The PDK used here is ASAP7 with modified .lib files: the timing, capacitance and power values were changed, while the .lef, .gds and wire RC files are unchanged. All results below are for the modified .lib, and differ from what the original PDK gives.

## src/rtl/imem_loader_pkg.sv

```systemverilog
// Shared types and constants for the instruction-memory loader.
// The state enum lives here so every slice of the loader agrees on it.
package imem_loader_pkg;

   typedef enum logic [2:0] {
      IDLE,
      COUNT,
      DATA,
      WRITE,
      CHECK
   } state_t;

   localparam int MAX_WORDS      = 128;
   localparam int BYTES_PER_WORD = 4;

endpackage

```

## src/rtl/imem_loader_word_assembler.sv

```systemverilog
// Little-endian byte-to-word assembler for the loader.
// word is the completed word in the cycle its final byte sits on din.
module word_assembler
   import imem_loader_pkg::*;
#(
   parameter int N = 32
) (
   input  logic         clk,
   input  logic         reset,
   input  logic         clear,
   input  logic         load,
   input  logic [7:0]   din,
   output logic [N-1:0] word,
   output logic         word_full
);

   logic [N-9:0] sr;
   logic [1:0]   bcnt;

   // shift each byte in from the top; the last byte comes straight from din
   always_ff @(posedge clk or posedge reset) begin
      if (reset) begin
         sr   <= '0;
         bcnt <= '0;
      end else if (clear) begin
         sr   <= '0;
         bcnt <= '0;
      end else if (load) begin
         sr   <= {din, sr[N-9:8]};
         bcnt <= bcnt + 2'd1;
      end
   end

   assign word      = {din, sr};
   assign word_full = (bcnt == 2'(BYTES_PER_WORD - 1));

endmodule

```

## src/rtl/imem_loader.sv

```systemverilog
// Streams a counted, checksummed byte image into instruction RAM
// while holding the processor in reset.
module imem_loader
   import imem_loader_pkg::*;
#(
   parameter int N  = 32,
   parameter int AW = 7
) (
   input  logic          clk,
   input  logic          reset,
   input  logic          start,
   input  logic          abort,
   input  logic          in_valid,
   input  logic [7:0]    in_data,
   output logic          in_ready,
   output logic          we,
   output logic [AW-1:0] waddr,
   output logic [N-1:0]  wdata,
   output logic          busy,
   output logic          cpu_hold,
   output logic          done,
   output logic          err
);

   state_t       state;
   logic [AW:0]  widx;
   logic [AW:0]  nidx;
   logic [AW:0]  total;
   logic [7:0]   chk;
   logic         xfer;
   logic         kill;
   logic         asm_clear;
   logic         asm_load;
   logic         word_full;
   logic [N-1:0] word;

   assign in_ready = (state == COUNT) || (state == DATA) || (state == CHECK);
   assign kill     = abort && (state != IDLE);
   assign xfer     = in_valid && in_ready && !abort;
   assign busy     = (state != IDLE);
   assign cpu_hold = busy;
   assign waddr    = widx[AW-1:0];
   assign nidx     = widx + (AW+1)'(1);

   assign asm_clear = ((state == IDLE) && start) || kill;
   assign asm_load  = xfer && (state == DATA);

   word_assembler #(.N(N)) u_asm (
      .clk       (clk),
      .reset     (reset),
      .clear     (asm_clear),
      .load      (asm_load),
      .din       (in_data),
      .word      (word),
      .word_full (word_full)
   );

   // load sequencer: count byte, data words, then the checksum byte
   always_ff @(posedge clk or posedge reset) begin
      if (reset) begin
         state <= IDLE;
         widx  <= '0;
         total <= '0;
         chk   <= '0;
         wdata <= '0;
         we    <= 1'b0;
         done  <= 1'b0;
         err   <= 1'b0;
      end else begin
         we   <= 1'b0;
         done <= 1'b0;
         if (kill) begin
            state <= IDLE;
            err   <= 1'b1;
         end else begin
            case (state)
               IDLE: begin
                  if (start) begin
                     state <= COUNT;
                     err   <= 1'b0;
                     widx  <= '0;
                     chk   <= '0;
                  end
               end
               COUNT: begin
                  if (xfer) begin
                     if (in_data > 8'd128) begin
                        err   <= 1'b1;
                        state <= IDLE;
                     end else begin
                        if (in_data == 8'd0)
                           total <= (AW+1)'(MAX_WORDS);
                        else
                           total <= (AW+1)'(in_data);
                        state <= DATA;
                     end
                  end
               end
               DATA: begin
                  if (xfer) begin
                     chk <= chk ^ in_data;
                     if (word_full) begin
                        wdata <= word;
                        we    <= 1'b1;
                        state <= WRITE;
                     end
                  end
               end
               WRITE: begin
                  widx  <= nidx;
                  state <= (nidx == total) ? CHECK : DATA;
               end
               CHECK: begin
                  if (xfer) begin
                     state <= IDLE;
                     if (in_data == chk)
                        done <= 1'b1;
                     else
                        err  <= 1'b1;
                  end
               end
               default: state <= IDLE;
            endcase
         end
      end
   end

endmodule

```

## config.mk

```make
export PLATFORM = asap7
export DESIGN_NAME = imem_loader
export DESIGN_NICKNAME = d
export VERILOG_FILES = /design/src/rtl/imem_loader_pkg.sv /design/src/rtl/imem_loader_word_assembler.sv /design/src/rtl/imem_loader.sv
export SDC_FILE = /design/constraint.sdc
export NUM_CORES = 1
export LEC_CHECK = 0
export BC_NLDM_LIB_FILES = /design/modified/asap7sc7p5t_AO_RVT_FF_nldm_211120.lib /design/modified/asap7sc7p5t_INVBUF_RVT_FF_nldm_220122.lib /design/modified/asap7sc7p5t_OA_RVT_FF_nldm_211120.lib /design/modified/asap7sc7p5t_SIMPLE_RVT_FF_nldm_211120.lib /design/modified/asap7sc7p5t_SEQ_RVT_FF_nldm_220123.lib
export BUFFER_PORTS_ARGS = -buffer_cell BUFx2_ASAP7_75t_R
export CORE_UTILIZATION = 59
export CORNER = BC
export CTS_BUF_LIST = BUFx16f_ASAP7_75t_R
export CTS_CLUSTER_DIAMETER = 25
export DETAILED_ROUTE_END_ITERATION = 6
export PLACE_DENSITY_LB_ADDON = 0.12
export SYNTH_ARGS = -nofsm -noshare
export SYNTH_HDL_FRONTEND = slang
export SYNTH_SLANG_ARGS = --single-unit
```

## constraint.sdc

```tcl
# times in ps, capacitances in fF
create_clock -name clk -period 340 [get_ports clk]
set_clock_uncertainty 5 [all_clocks]
set_input_delay 17 -clock clk [delete_from_list [all_inputs] [get_ports clk]]
set_output_delay 17 -clock clk [all_outputs]
set_load 1 [all_outputs]
```

## asap7_excerpts/config.mk

```make
# Some lines of asap7/config.mk
# The design's config.mk overrides what is set with ?=.
export DONT_USE_CELLS          = *x1p*_ASAP7* *xp*_ASAP7*
export DONT_USE_CELLS          += SDF* ICG*
export PLACE_DENSITY ?= 0.60
export MIN_ROUTING_LAYER       ?= M2
export MIN_CLK_ROUTING_LAYER   ?= M4
export MAX_ROUTING_LAYER       ?= M7
```

## asap7_excerpts/tech.lef

```lef
# Some lines of asap7/lef/asap7_tech_1x_201209.lef
LAYER M2
  TYPE ROUTING ;
  DIRECTION HORIZONTAL ;
  WIDTH 0.018 ;
  PITCH 0.045 0.036 ;
END M2
LAYER M3
  TYPE ROUTING ;
  DIRECTION VERTICAL ;
  PITCH 0.036 ;
  WIDTH 0.018 ;
END M3
LAYER M4
  TYPE ROUTING ;
  DIRECTION HORIZONTAL ;
  PITCH 0.048 ;
  WIDTH 0.024 ;
END M4
LAYER M5
  TYPE ROUTING ;
  DIRECTION VERTICAL ;
  PITCH 0.048 ;
  WIDTH 0.024 ;
END M5
LAYER M6
  TYPE ROUTING ;
  DIRECTION HORIZONTAL ;
  PITCH 0.064 ;
  WIDTH 0.032 ;
END M6
LAYER M7
  TYPE ROUTING ;
  DIRECTION VERTICAL ;
  PITCH 0.064 ;
  WIDTH 0.032 ;
  TYPE ROUTING ;
  DIRECTION VERTICAL ;
END M7
# Some lines of asap7/lef/asap7sc7p5t_28_R_1x_220121a.lef
SITE asap7sc7p5t
  CLASS CORE ;
  SIZE 0.054 BY 0.270 ;
END asap7sc7p5t
```

## asap7_excerpts/setRC.tcl

```tcl
# Some lines of asap7/setRC.tcl
# Resistance in kohm and capacitance in fF, per um of wire. Final timing uses extracted values instead.
set_layer_rc -layer M2 -resistance 4.62311E-02 -capacitance 1.84542E-01
set_layer_rc -layer M3 -resistance 3.63251E-02 -capacitance 1.53955E-01
set_layer_rc -layer M4 -resistance 2.03083E-02 -capacitance 1.89434E-01
set_layer_rc -layer M5 -resistance 1.93005E-02 -capacitance 1.71593E-01
set_layer_rc -layer M6 -resistance 1.18619E-02 -capacitance 1.76146E-01
set_layer_rc -layer M7 -resistance 1.25311E-02 -capacitance 1.47030E-01
set_wire_rc -signal -resistance 3.23151E-02 -capacitance 1.73323E-01
set_wire_rc -clock -resistance 5.13971E-02 -capacitance 1.44549E-01
```

## asap7_excerpts/modified/cells.lib

```liberty
/* Modified .lib (not the original ASAP7 values) */
/* Excerpt of the modified library that the flow read. It holds, for a selection of cell families,
   the type with the most instances after synthesis. It also covers part of the worst setup path
   after layout. Some of that path's arcs have their delay table, with only the index points near
   the path's slews and loads. Where several tables fit an arc's edges, the slowest sets its delay;
   tables that set no delay on this path are left out. Further tables are examples, with their first
   few index points only. All files have the units and conditions of the first. Everything else is
   left out. */
/* /design/modified/asap7sc7p5t_AO_RVT_FF_nldm_211120.lib (modified) */
library (asap7sc7p5t_AO_RVT_FF_nldm_211120) {
  delay_model : table_lookup;
  capacitive_load_unit (1,ff);
  leakage_power_unit : "1pW";
  time_unit : "1ps";
  voltage_unit : "1V";
  input_threshold_pct_fall : 50;
  input_threshold_pct_rise : 50;
  nom_voltage : 0.77;
  output_threshold_pct_fall : 50;
  output_threshold_pct_rise : 50;
  slew_lower_threshold_pct_fall : 10;
  slew_lower_threshold_pct_rise : 10;
  slew_upper_threshold_pct_fall : 90;
  slew_upper_threshold_pct_rise : 90;
  lu_table_template (delay_template_7x7_x1) {
    variable_1 : input_net_transition;
    variable_2 : total_output_net_capacitance;
  }
  cell (AO21x1_ASAP7_75t_R) {
    area : 0.08748;
    leakage_power () {
      value : 47.5688;
    }
    pin (Y) {
      direction : output;
      function : "(A1 * A2) + (B)";
    }
    pin (A1) {
      direction : input;
      capacitance : 0.465006;
    }
    pin (A2) {
      direction : input;
      capacitance : 0.47563;
    }
    pin (B) {
      direction : input;
      capacitance : 0.475847;
    }
  }
  cell (AO32x1_ASAP7_75t_R) {
    area : 0.11664;
    pin (Y) {
      direction : output;
      function : "(A1 * A2 * A3) + (B1 * B2)";
      timing () {
        related_pin : "B1";
        timing_sense : positive_unate;
        timing_type : combinational;
        when : "(A1 * A2 * !A3 * B2)";
        cell_fall (delay_template_7x7_x1) {
          index_1 ("10, 20, 40");
          index_2 ("0.72, 1.44, 2.88");
          values ( \
            "21.9532, 24.4401, 28.5764", \
            "25.0771, 27.5611, 31.7057", \
            "30.7923, 33.2739, 37.3639" \
          );
        }
      }
    }
    pin (A1) {
      direction : input;
      capacitance : 0.41695;
    }
    pin (A2) {
      direction : input;
      capacitance : 0.352303;
    }
    pin (A3) {
      direction : input;
      capacitance : 0.388086;
    }
    pin (B1) {
      direction : input;
      capacitance : 0.364432;
    }
    pin (B2) {
      direction : input;
      capacitance : 0.332317;
    }
  }
}
/* /design/modified/asap7sc7p5t_INVBUF_RVT_FF_nldm_220122.lib (modified) */
library (asap7sc7p5t_INVBUF_RVT_FF_nldm_211120) {
  lu_table_template (delay_template_7x7_x1) {
    variable_1 : input_net_transition;
    variable_2 : total_output_net_capacitance;
  }
  cell (BUFx2_ASAP7_75t_R) {
    area : 0.0729;
    leakage_power () {
      value : 63.4944;
    }
    pin (Y) {
      direction : output;
      function : "A";
      timing () {
        related_pin : "A";
        timing_sense : positive_unate;
        timing_type : combinational;
        cell_rise (delay_template_7x7_x1) {
          index_1 ("5, 10, 20");
          index_2 ("1.44, 2.88, 5.76");
          values ( \
            "12.448, 14.6914, 18.6695", \
            "13.9437, 16.1814, 20.1619", \
            "16.5945, 18.8182, 22.7886" \
          );
        }
      }
    }
    pin (A) {
      direction : input;
      capacitance : 0.577042;
    }
  }
  cell (INVx1_ASAP7_75t_R) {
    area : 0.04374;
    leakage_power () {
      value : 29.0284;
    }
    pin (Y) {
      direction : output;
      function : "!A";
      timing () {
        related_pin : "A";
        timing_sense : negative_unate;
        timing_type : combinational;
        cell_rise (delay_template_7x7_x1) {
          index_1 ("5, 10");
          index_2 ("0.72, 1.44");
          values ( \
            "5.86879, 8.10032", \
            "7.5389, 10.0005" \
          );
        }
      }
    }
    pin (A) {
      direction : input;
      capacitance : 0.670042;
    }
  }
}
/* /design/modified/asap7sc7p5t_OA_RVT_FF_nldm_211120.lib (modified) */
library (asap7sc7p5t_OA_RVT_FF_nldm_211120) {
  lu_table_template (delay_template_7x7_x1) {
    variable_1 : input_net_transition;
    variable_2 : total_output_net_capacitance;
  }
  power_lut_template (power_template_7x7_x1) {
    variable_1 : input_transition_time;
    variable_2 : total_output_net_capacitance;
  }
  cell (OA21x2_ASAP7_75t_R) {
    area : 0.10206;
    leakage_power () {
      value : 108.922;
    }
    pin (Y) {
      direction : output;
      function : "(A1 * B) + (A2 * B)";
      timing () {
        related_pin : "A1";
        timing_sense : positive_unate;
        timing_type : combinational;
        cell_rise (delay_template_7x7_x1) {
          index_1 ("5, 10, 20");
          index_2 ("1.44, 2.88");
          values ( \
            "15.6223, 18.15", \
            "17.0821, 19.6103", \
            "19.8808, 22.383" \
          );
        }
      }
      internal_power () {
        related_pin : "B";
        when : "(!A1 * A2)";
        rise_power (power_template_7x7_x1) {
          index_1 ("5, 10");
          index_2 ("1.44, 2.88, 5.76");
          values ( \
            "0.302907, 0.316925, 0.332546", \
            "0.294676, 0.307764, 0.324215" \
          );
        }
      }
    }
    pin (A1) {
      direction : input;
      capacitance : 0.531787;
    }
    pin (A2) {
      direction : input;
      capacitance : 0.557701;
    }
    pin (B) {
      direction : input;
      capacitance : 0.547236;
    }
  }
}
/* /design/modified/asap7sc7p5t_SIMPLE_RVT_FF_nldm_211120.lib (modified) */
library (asap7sc7p5t_SIMPLE_RVT_FF_nldm_250407) {
  lu_table_template (delay_template_7x7) {
    variable_1 : input_net_transition;
    variable_2 : total_output_net_capacitance;
  }
  power_lut_template (power_template_7x7) {
    variable_1 : input_transition_time;
    variable_2 : total_output_net_capacitance;
  }
  cell (AND3x1_ASAP7_75t_R) {
    area : 0.08748;
    cell_leakage_power : 30.9515;
    leakage_power () {
      value : 30.9515;
    }
    pin (Y) {
      direction : output;
      function : "(A * B * C)";
      timing () {
        related_pin : "B";
        timing_sense : positive_unate;
        timing_type : combinational;
        cell_fall (delay_template_7x7) {
          index_1 ("20, 40, 80");
          index_2 ("0.72, 1.44");
          values ( \
            "22.7462, 25.7099", \
            "28.2379, 31.3108", \
            "35.6942, 38.9741" \
          );
        }
      }
    }
    pin (A) {
      direction : input;
      capacitance : 0.607589;
    }
    pin (B) {
      direction : input;
      capacitance : 0.569576;
    }
    pin (C) {
      direction : input;
      capacitance : 0.600238;
    }
  }
  cell (NAND2x1_ASAP7_75t_R) {
    area : 0.08748;
    cell_leakage_power : 48.195;
    leakage_power () {
      value : 48.195;
    }
    pin (Y) {
      direction : output;
      function : "(!A) + (!B)";
      timing () {
        related_pin : "A";
        timing_sense : negative_unate;
        timing_type : combinational;
        cell_rise (delay_template_7x7) {
          index_1 ("5, 10, 20");
          index_2 ("0.72, 1.44");
          values ( \
            "9.61613, 12.0989", \
            "11.6485, 14.1462", \
            "15.2449, 18.2167" \
          );
        }
      }
      internal_power () {
        related_pin : "B";
        rise_power (power_template_7x7) {
          index_1 ("5, 10, 20");
          index_2 ("0.72, 1.44, 2.88");
          values ( \
            "0.277121, 0.302983, 0.326646", \
            "0.252751, 0.275189, 0.301287", \
            "0.244135, 0.257559, 0.275567" \
          );
        }
      }
    }
    pin (A) {
      direction : input;
      capacitance : 0.798445;
    }
    pin (B) {
      direction : input;
      capacitance : 0.799607;
    }
  }
  cell (NOR2x1_ASAP7_75t_R) {
    area : 0.08748;
    cell_leakage_power : 29.8174;
    leakage_power () {
      value : 29.8174;
    }
    pin (Y) {
      direction : output;
      function : "(!A * !B)";
      timing () {
        related_pin : "A";
        timing_sense : negative_unate;
        timing_type : combinational;
        cell_rise (delay_template_7x7) {
          index_1 ("5, 10");
          index_2 ("0.72, 1.44, 2.88");
          values ( \
            "6.17799, 7.89804, 11.2622", \
            "7.28769, 9.06264, 12.4437" \
          );
        }
      }
    }
    pin (A) {
      direction : input;
      capacitance : 0.882446;
    }
    pin (B) {
      direction : input;
      capacitance : 0.894394;
    }
  }
  cell (OR3x1_ASAP7_75t_R) {
    area : 0.08748;
    cell_leakage_power : 73.5348;
    leakage_power () {
      value : 73.5348;
    }
    pin (Y) {
      direction : output;
      function : "(A) + (B) + (C)";
    }
    pin (A) {
      direction : input;
      capacitance : 0.588326;
    }
    pin (B) {
      direction : input;
      capacitance : 0.551868;
    }
    pin (C) {
      direction : input;
      capacitance : 0.581641;
    }
  }
  cell (OR3x2_ASAP7_75t_R) {
    area : 0.10206;
    pin (Y) {
      direction : output;
      function : "(A) + (B) + (C)";
      timing () {
        related_pin : "C";
        timing_sense : positive_unate;
        timing_type : combinational;
        cell_fall (delay_template_7x7) {
          index_1 ("20, 40");
          index_2 ("2.88, 5.76, 11.52");
          values ( \
            "47.6008, 55.108, 67.706", \
            "52.3978, 60.0118, 72.6835" \
          );
        }
      }
    }
    pin (A) {
      direction : input;
      capacitance : 0.589114;
    }
    pin (B) {
      direction : input;
      capacitance : 0.551821;
    }
    pin (C) {
      direction : input;
      capacitance : 0.579067;
    }
  }
  cell (OR5x1_ASAP7_75t_R) {
    area : 0.11664;
    pin (Y) {
      direction : output;
      function : "(A) + (B) + (C) + (D) + (E)";
      timing () {
        related_pin : "C";
        timing_sense : positive_unate;
        timing_type : combinational;
        cell_fall (delay_template_7x7) {
          index_1 ("40, 80");
          index_2 ("0.72, 1.44, 2.88");
          values ( \
            "56.8274, 61.9629, 70.209", \
            "64.6677, 69.9226, 78.4552" \
          );
        }
      }
      timing () {
        related_pin : "D";
        timing_sense : positive_unate;
        timing_type : combinational;
        cell_fall (delay_template_7x7) {
          index_1 ("5, 10, 20");
          index_2 ("0.72, 1.44, 2.88, 5.76");
          values ( \
            "49.3145, 54.3624, 62.562, 76.0677", \
            "50.7986, 55.8494, 64.028, 77.5488", \
            "53.4273, 58.478, 66.652, 80.1753" \
          );
        }
      }
    }
    pin (A) {
      direction : input;
      capacitance : 0.510606;
    }
    pin (B) {
      direction : input;
      capacitance : 0.47023;
    }
    pin (C) {
      direction : input;
      capacitance : 0.468427;
    }
    pin (D) {
      direction : input;
      capacitance : 0.468792;
    }
    pin (E) {
      direction : input;
      capacitance : 0.505484;
    }
  }
  cell (TIEHIx1_ASAP7_75t_R) {
    area : 0.04374;
    cell_leakage_power : 0.475665;
    leakage_power () {
      value : 0.475665;
    }
    pin (H) {
      direction : output;
      function : "1";
    }
  }
  cell (XNOR2x2_ASAP7_75t_R) {
    area : 0.16038;
    cell_leakage_power : 134.298;
    leakage_power () {
      value : 134.298;
    }
    pin (Y) {
      direction : output;
      function : "(A * B) + (!A * !B)";
      timing () {
        related_pin : "A";
        timing_sense : non_unate;
        timing_type : combinational;
        cell_rise (delay_template_7x7) {
          index_1 ("5, 10, 20");
          index_2 ("1.44, 2.88");
          values ( \
            "31.1029, 34.504", \
            "32.8361, 36.2452", \
            "35.8693, 39.2742" \
          );
        }
      }
    }
    pin (A) {
      direction : input;
      capacitance : 0.76839;
    }
    pin (B) {
      direction : input;
      capacitance : 0.720181;
    }
  }
}
/* /design/modified/asap7sc7p5t_SEQ_RVT_FF_nldm_220123.lib (modified) */
library (asap7sc7p5t_SEQ_RVT_FF_nldm_220123) {
  lu_table_template (delay_template_7x7) {
    variable_1 : input_net_transition;
    variable_2 : total_output_net_capacitance;
  }
  power_lut_template (passive_power_template_7x1) {
    variable_1 : input_transition_time;
  }
  cell (DFFASRHQNx1_ASAP7_75t_R) {
    area : 0.37908;
    leakage_power () {
      value : 160.164;
    }
    pin (QN) {
      direction : output;
      function : "IQN";
      timing () {
        related_pin : "CLK";
        timing_sense : non_unate;
        timing_type : rising_edge;
        cell_fall (delay_template_7x7) {
          index_1 ("5, 10");
          index_2 ("2.88, 5.76, 11.52");
          values ( \
            "54.7052, 65.9762, 84.1531", \
            "56.5046, 67.7721, 85.9483" \
          );
        }
      }
    }
    pin (CLK) {
      direction : input;
      capacitance : 0.39749;
      internal_power () {
        when : "(!D * !RESETN * !SETN * !QN)";
        rise_power (passive_power_template_7x1) {
          index_1 ("5, 10");
          values ( \
            "0.51513, 0.507676" \
          );
        }
      }
    }
    pin (D) {
      direction : input;
      capacitance : 0.492509;
    }
    pin (RESETN) {
      direction : input;
      capacitance : 0.634298;
    }
    pin (SETN) {
      direction : input;
      capacitance : 0.919923;
    }
    ff (IQN,IQNN) {
      clear : "!SETN";
      clocked_on : "CLK";
      next_state : "!D";
      preset : "!RESETN";
    }
  }
}
```

Results with the modified .lib:
# Word-level counts from Yosys, hierarchy flattened
# Cells that the tools add are included.
# Widths: inputs -> output; s select.
[totals] regBits=88 input_bits=13 out_inout_bits=45 wordCells=87
[classes] add_sub_neg=2 order_cmp=1 eq_ne=16 muxes=33 bitwise=3 n_reduce_logical=22
[ops] cell="$mux 24" count=2
[ops] cell="$pmux 8 s2" count=2
[ops] cell="$mux 8" count=3
[ops] cell="$mux 3" count=7
[ops] cell="$eq 8x8->1" count=2
[ops] cell="$ne 3x3->1 const B" count=5
[ops] cell="$pmux 3 s5" count=1
[ops] cell="$mux 1" count=14
[ops] cell="$reduce_and 4->1" count=3
[ops] cell="$add 8x1->8 const B" count=1
[ops] cell="$gt 8x8->1 const B" count=1
[ops] cell="$logic_not 8->1" count=1
[ops] cell="$xor 8x8->8" count=1
[ops] cell="$eq 3x2->1 const B" count=2
[ops] cell="$mux 2" count=3
[ops] cell="$ne 3x2->1 const B" count=2
[ops] cell="$reduce_and 6->1" count=1
[ops] cell="$reduce_bool 2->1" count=3
[ops] cell="$logic_and 1x1->1" count=5
[ops] cell="$reduce_and 5->1" count=1
[ops] cell="$ne 2x2->1 const B" count=2
[ops] cell="$reduce_bool 4->1" count=1
[ops] cell="$eq 3x1->1 const B" count=1
[ops] cell="$eq 3x3->1 const B" count=1
[ops] cell="other kinds (9)" count=12

# Depth between registers and ports, before layout
[depth] word_depth=8 depth_mapped=8 depth_no_buf=6

# Modules after synthesis
# A second synthesis with hierarchy kept.
[unflattened] cells_unflattened=509 area_unflattened_um2=71.209
[modules_own_cells] module="imem_loader" instances=1 cells_per_inst=362 area_per_inst_um2=51.278 seq_area_each_um2=23.503
[modules_own_cells] module="word_assembler" instances=1 cells_per_inst=147 area_per_inst_um2=19.931 seq_area_each_um2=9.856

# Worst setup path before layout
# OpenSTA, ideal clock, no wires.
[synth_timing] path_type="register to register" start="register widx[1]" end="register state[1]" setup_ps=5.5 t_arrival_ps=294.7 path_slack_ps=34.8 stages_incl_launch_ff=8 path_buffers=2 period_less_slack_ps=305.2 cell_sequence="DFFASRHQNx1 > OR5x1 > BUFx3 > OR3x2 > AND3x1 > OR5x1 > AO32x1 > BUFx3"
[synth_between] elab_chain_len=5
[synth_lines] element="start, declared" line="imem_loader.sv:26" source="logic [AW:0] widx;"
[synth_lines] element="start signal, assigned" line="imem_loader.sv:110" source="widx <= nidx;"
[synth_lines] element="$add 8x1->8" line="imem_loader.sv:43" source="assign nidx = widx + (AW+1)'(1);"
[synth_lines] element="$eq 8x8->1" line="imem_loader.sv:111" source="state <= (nidx == total) ? CHECK : DATA;"
[synth_lines] element="$mux 3" line="imem_loader.sv:111"
[synth_lines] element="$pmux 3 s5" line="imem_loader.sv:76" source="case (state)"
[synth_lines] element="$mux 3" line="imem_loader.sv:72" source="if (kill) begin"
[synth_lines] element="end signal, assigned" line="imem_loader.sv:111"
[synth_lines] element="end, declared" line="imem_loader.sv:25" source="state_t state;"
# No other way between the ends.
# A chain may end at the register's enable or synchronous reset.

# Worst setup path in the final report
[layout_timing] start="register widx[2]" end="register state[1]"
# Same word-level chain as after synthesis.

# The excerpt's cells in the synthesized netlist
[synth_cell_usage] lib_cell="DFFASRHQNx1" count=88 area_um2=33.359
[synth_cell_usage] lib_cell="INVx1" count=58 area_um2=2.537
[synth_cell_usage] lib_cell="OA21x2" count=48 area_um2=4.899
[synth_cell_usage] lib_cell="NAND2x1" count=41 area_um2=3.587
[synth_cell_usage] lib_cell="AO21x1" count=33 area_um2=2.887
[synth_cell_usage] lib_cell="BUFx2" count=27 area_um2=1.968
[synth_cell_usage] lib_cell="NOR2x1" count=13 area_um2=1.137
[synth_cell_usage] lib_cell="AND3x1" count=12 area_um2=1.050
[synth_cell_usage] lib_cell="XNOR2x2" count=9 area_um2=1.443
[synth_cell_usage] lib_cell="OR3x1" count=7 area_um2=0.612
[synth_cell_usage] lib_cell="AO32x1" count=3 area_um2=0.350
[synth_cell_usage] lib_cell="OR5x1" count=3 area_um2=0.350
[synth_cell_usage] lib_cell="OR3x2" count=1 area_um2=0.102
[synth_cell_usage] lib_cell="TIEHIx1" count=1 area_um2=0.044
[synth_cell_usage] lib_cell="types not in the excerpt (16)" count=72 area_um2=9.083
[synth_cell_usage] lib_cell="all cells" count=416 area_um2=63.408

# Worst setup path after layout, arc by arc
# With extracted wires. A load is pins plus wire; the timer also models wire resistance, so a delay can differ from the table's value at that load.
[layout_launch] path_type="register to register" launch_clock_arrival_ps=35.0
[layout_arcs] lib_cell="DFFASRHQNx1" arc="CLK -> QN" edges="rise -> fall" wire_delay_in_ps=0.0 input_transition_ps=8.2 load_fF=4.55 cell_delay_ps=62.2 out_arrival_ps=97.2
[layout_arcs] lib_cell="OR5x1" arc="C -> Y" edges="fall -> fall" wire_delay_in_ps=0.4 input_transition_ps=43.1 load_fF=1.52 cell_delay_ps=63.0 out_arrival_ps=160.6
[layout_arcs] lib_cell="OR3x2" arc="C -> Y" edges="fall -> fall" wire_delay_in_ps=0.1 input_transition_ps=25.7 load_fF=3.95 cell_delay_ps=51.6 out_arrival_ps=212.3
[layout_arcs] lib_cell="AND3x1" arc="B -> Y" edges="fall -> fall" wire_delay_in_ps=0.3 input_transition_ps=28.5 load_fF=0.67 cell_delay_ps=24.9 out_arrival_ps=237.5
[layout_arcs] lib_cell="OR5x1" arc="D -> Y" edges="fall -> fall" wire_delay_in_ps=0.1 input_transition_ps=9.5 load_fF=1.76 cell_delay_ps=57.4 out_arrival_ps=295.0
[layout_arcs] lib_cell="AO32x1" arc="B1 -> Y" edges="fall -> fall" wire_delay_in_ps=0.3 input_transition_ps=27.4 load_fF=0.58 cell_delay_ps=26.7 out_arrival_ps=322.0
[layout_capture] t_arrival_ps=322.0 required_time_ps=365.3 path_slack_ps=43.3

Results with the modified .lib:
==> impl_metrics.env <==
export IMPL_outcome="finished clean"
export IMPL_start_util_pct=59.92
export IMPL_worst_r2r_cell_count=5
export IMPL_worst_pin_slew_ps=139.9
export IMPL_placement_cell_area_um2=72.19
export IMPL_reg2reg_slack_ps=43
export IMPL_worst_skew_pair_late_latency_ps=37
export IMPL_cts_path_max_buffers=2
export IMPL_core_rowCount=38
export IMPL_numPortBuffers=57
export IMPL_total_power_mw=1.690
export IMPL_syn2layout_area_growth_pct=21.59
export IMPL_ys_flop_type="DFFASRHQNx1_ASAP7_75t_R"
export IMPL_critical_path_peak_fanout=6
export IMPL_endpoint_kind="register"
export IMPL_yosys_top_cells_area="DFFASRHQNx1_ASAP7_75t_R 53%, OA21x2_ASAP7_75t_R 7.7%, NAND2x1_ASAP7_75t_R 5.7%, AO21x1_ASAP7_75t_R 4.6%, OAI22x1_ASAP7_75t_R 4.4%"
export IMPL_tritoncts_num_sinks=88
export IMPL_crit_reg2reg_capture="state[1]"
export IMPL_setup_viol=0
export IMPL_power_static_leakage_nw=30.59
export IMPL_yosys_synthesis_warning_count=1
export IMPL_clock_tree_root_cell="BUFx16f_ASAP7_75t_R"
export IMPL_critPathKind="register to register"
export IMPL_synth_largest_area_cell="DFFASRHQNx1_ASAP7_75t_R"
export IMPL_pin_count_of_the_biggest_net_entering_global_routing=70
export IMPL_post_drt_via_cell_ratio=6.695
export IMPL_tritoncts="built"
export IMPL_dp_cells=616
export IMPL_layout_nets=575
export IMPL_dr_total_vias=4305
export IMPL_ant_nets=0
export IMPL_numCtsBuffers=9
export IMPL_grt_pass1_wl_um=1920
export IMPL_die_width_um=12.37
export IMPL_cp_required_ps=365
export IMPL_maxCapViolations=0
export IMPL_detailedRoute_firstPassIterationCount=4
export IMPL_synth_top_cell_area_share_pct=52.61
export IMPL_syn_mean_instance_area_um2=0.1524
export IMPL_endpoint="state[1]"
export IMPL_maximum_resistive_drop_on_vdd_v=0.008320
export IMPL_via_count_of_the_first_global_routing_pass=3955
export IMPL_dp_final_hpwl_um=813.9
export IMPL_final_hold_violation_count=0
export IMPL_finalWirelength_um=1160
export IMPL_post_cts_sizing=0
export IMPL_relSlewSlack_pct=56.27
export IMPL_grt_usage_pct=9.766
export IMPL_post_cts_setup_buffer_count=0
export IMPL_syn_instance_count=416
export IMPL_synth_sequential_area_ratio_pct=52.61
export IMPL_holdBufCountCts=11
export IMPL_final_period_utilization_pct=87.26
export IMPL_finish_cell_count_without_fillers=643
export IMPL_cts_reportedPaths_clkPinSlew_ps=9
export IMPL_synthesis_area_um2=63.41
export IMPL_post_route_cell_area_um2=77.10
export IMPL_power_density_nw_per_um2=21920
export IMPL_yosys_top_cells_count="88 x DFFASRHQNx1_ASAP7_75t_R, 58 x INVx1_ASAP7_75t_R, 48 x OA21x2_ASAP7_75t_R"
export IMPL_timing_setup_tns_ps=0
export IMPL_worst_setup_path_start_kind="register"
export IMPL_floorplan_die_area_um2=152.9
export IMPL_number_of_drc_markers_after_the_initial_detailed_route_iteration=109
export IMPL_holdCritPathClass="input pin to register"
export IMPL_die_y_um=12.37
export IMPL_grt_setup_unrepaired="false"
export IMPL_detail_route_wl_per_cell_um=1.804
export IMPL_synthMostInstantiatedCell="DFFASRHQNx1_ASAP7_75t_R"
export IMPL_synth_distinct_cells=30
export IMPL_share_of_cells_above_drive_strength_1_pct=29.81
export IMPL_antennaDiodeCount=0
export IMPL_ys_async_sr_fraction_pct=100.0
export IMPL_worstSetupStartpoint="widx[2]"
export IMPL_place_congestion=0.5174
export IMPL_cts_htree_levels=3
export IMPL_final_min_period_ps=296.7
export IMPL_synth_seq_cells=88
export IMPL_regToRegStartpoint="widx[2]"
export IMPL_worstPathArrival_ps=322
export IMPL_globalRoute_totalOverflow=0
export IMPL_boundaryPins=58
export IMPL_route_detailed_drc=0
export IMPL_coreArea_um2=105.8
export IMPL_drv_slew=0
export IMPL_max_freq_mhz=3371
state kept, by name, indices dropped and copies added, names as in the netlist:
name        count
wdata          32
u_asm.sr       24
chk             8
total           8
widx            8
state           3
u_asm.bcnt      2
done            1
err             1
we              1
cells by family (layout without fill, tap and decap cells):
| group | Yosys count | in the layout | synth area share (%) |
|---|---|---|---|
| other cells | 1 | 88 | 0.06898 |
| xor+xnor | 17 | 17 | 4.323 |
| simple gates | 102 | 102 | 15.04 |
| buf+inv | 88 | 152 | 7.611 |
| flops | 88 | 88 | 52.61 |
| compound gates | 120 | 120 | 20.35 |
per-stage QoR:
stage          hold WS, ps  setup slack (ps)  util [%]
2_1_floorplan        13.04             34.79         -
3_3_place_gp         21.08             49.52     68.21
3_5_place_dp         21.39             46.28     68.21
4_1_cts              4.925             44.54     72.86
5_1_grt              6.048             33.16     72.86
6_report             5.002             43.31     72.86
per-layer routing:
| metal | global-route usage [%] | wire, um | vias up |
|---|---|---|---|
| M1 | - | - | 1577 |
| M5 | 3.185 | 34 | 0 |
| M6 | 0 | 0 | 0 |
| M4 | 3.158 | 128 | 37 |
| M2 | 23.43 | 432 | 2398 |
| M3 | 18.67 | 566 | 293 |
| M7 | 0 | 0 | - |
worst min path at each step:
| stage | slack, ps | cells past startpoint | to | start |
|---|---|---|---|---|
| after floorplan | 13 | 1 | u_asm.sr[16] | in_data[0] |
| after global placement | 21 | 2 | wdata[18] | reset |
| after detailed placement | 21 | 2 | widx[1] | reset |
| after CTS | 5 | 3 | wdata[25] | in_data[1] |
| after global routing | 6 | 3 | wdata[28] | in_data[4] |
| final | 5 | 3 | wdata[28] | in_data[4] |
where the power goes:
part | switching (mW) | internal (mW) | leakage (nW)
clock | 0.153 | 0.550 | 2.85
sequential | 0.0450 | 0.482 | 7.56
combinational | 0.173 | 0.287 | 20.2
total | 0.371 | 1.32 | 30.6
placed cells by master, fill, tap and decap left out, types with 4 or more instances in the layout:
cell type | Yosys | final
NOR2x1_ASAP7_75t_R | 13 | 13
BUFx2_ASAP7_75t_R | 27 | 68
NAND2x1_ASAP7_75t_R | 41 | 41
AND3x1_ASAP7_75t_R | 12 | 12
OAI21x1_ASAP7_75t_R | 13 | 13
XOR2x2_ASAP7_75t_R | 7 | 7
AND4x1_ASAP7_75t_R | 5 | 5
BUFx16f_ASAP7_75t_R | 0 | 11
AO21x1_ASAP7_75t_R | 33 | 33
BUFx3_ASAP7_75t_R | 2 | 10
AND5x1_ASAP7_75t_R | 4 | 4
OAI22x1_ASAP7_75t_R | 19 | 19
OR4x1_ASAP7_75t_R | 5 | 5
XNOR2x2_ASAP7_75t_R | 9 | 9
INVx1_ASAP7_75t_R | 58 | 57
INVx2_ASAP7_75t_R | 0 | 4
AND2x2_ASAP7_75t_R | 4 | 4
TIEHIx1_ASAP7_75t_R | 1 | 88
DFFASRHQNx1_ASAP7_75t_R | 88 | 88
OR3x1_ASAP7_75t_R | 7 | 7
OA21x2_ASAP7_75t_R | 48 | 48
critical path: stages (launching register included):
cell and delay, ps:
DFFASRHQNx1_ASAP7_75t_R 62, OR5x1_ASAP7_75t_R 63, OR3x2_ASAP7_75t_R 52, AND3x1_ASAP7_75t_R 25, OR5x1_ASAP7_75t_R 57, AO32x1_ASAP7_75t_R 27
area by class of cell:
cell class	count	area, um2
multi-input cells	239	25.18
clock buffers	11	3.528
flip-flops and latches	88	33.36
well taps	76	2.216
repair buffers	78	5.832
inverters	58	2.552
tie cells	88	3.849
fillers	540	28.72
clock inverters	5	0.5832
Note: power is estimated with default switching activity, not from simulation.
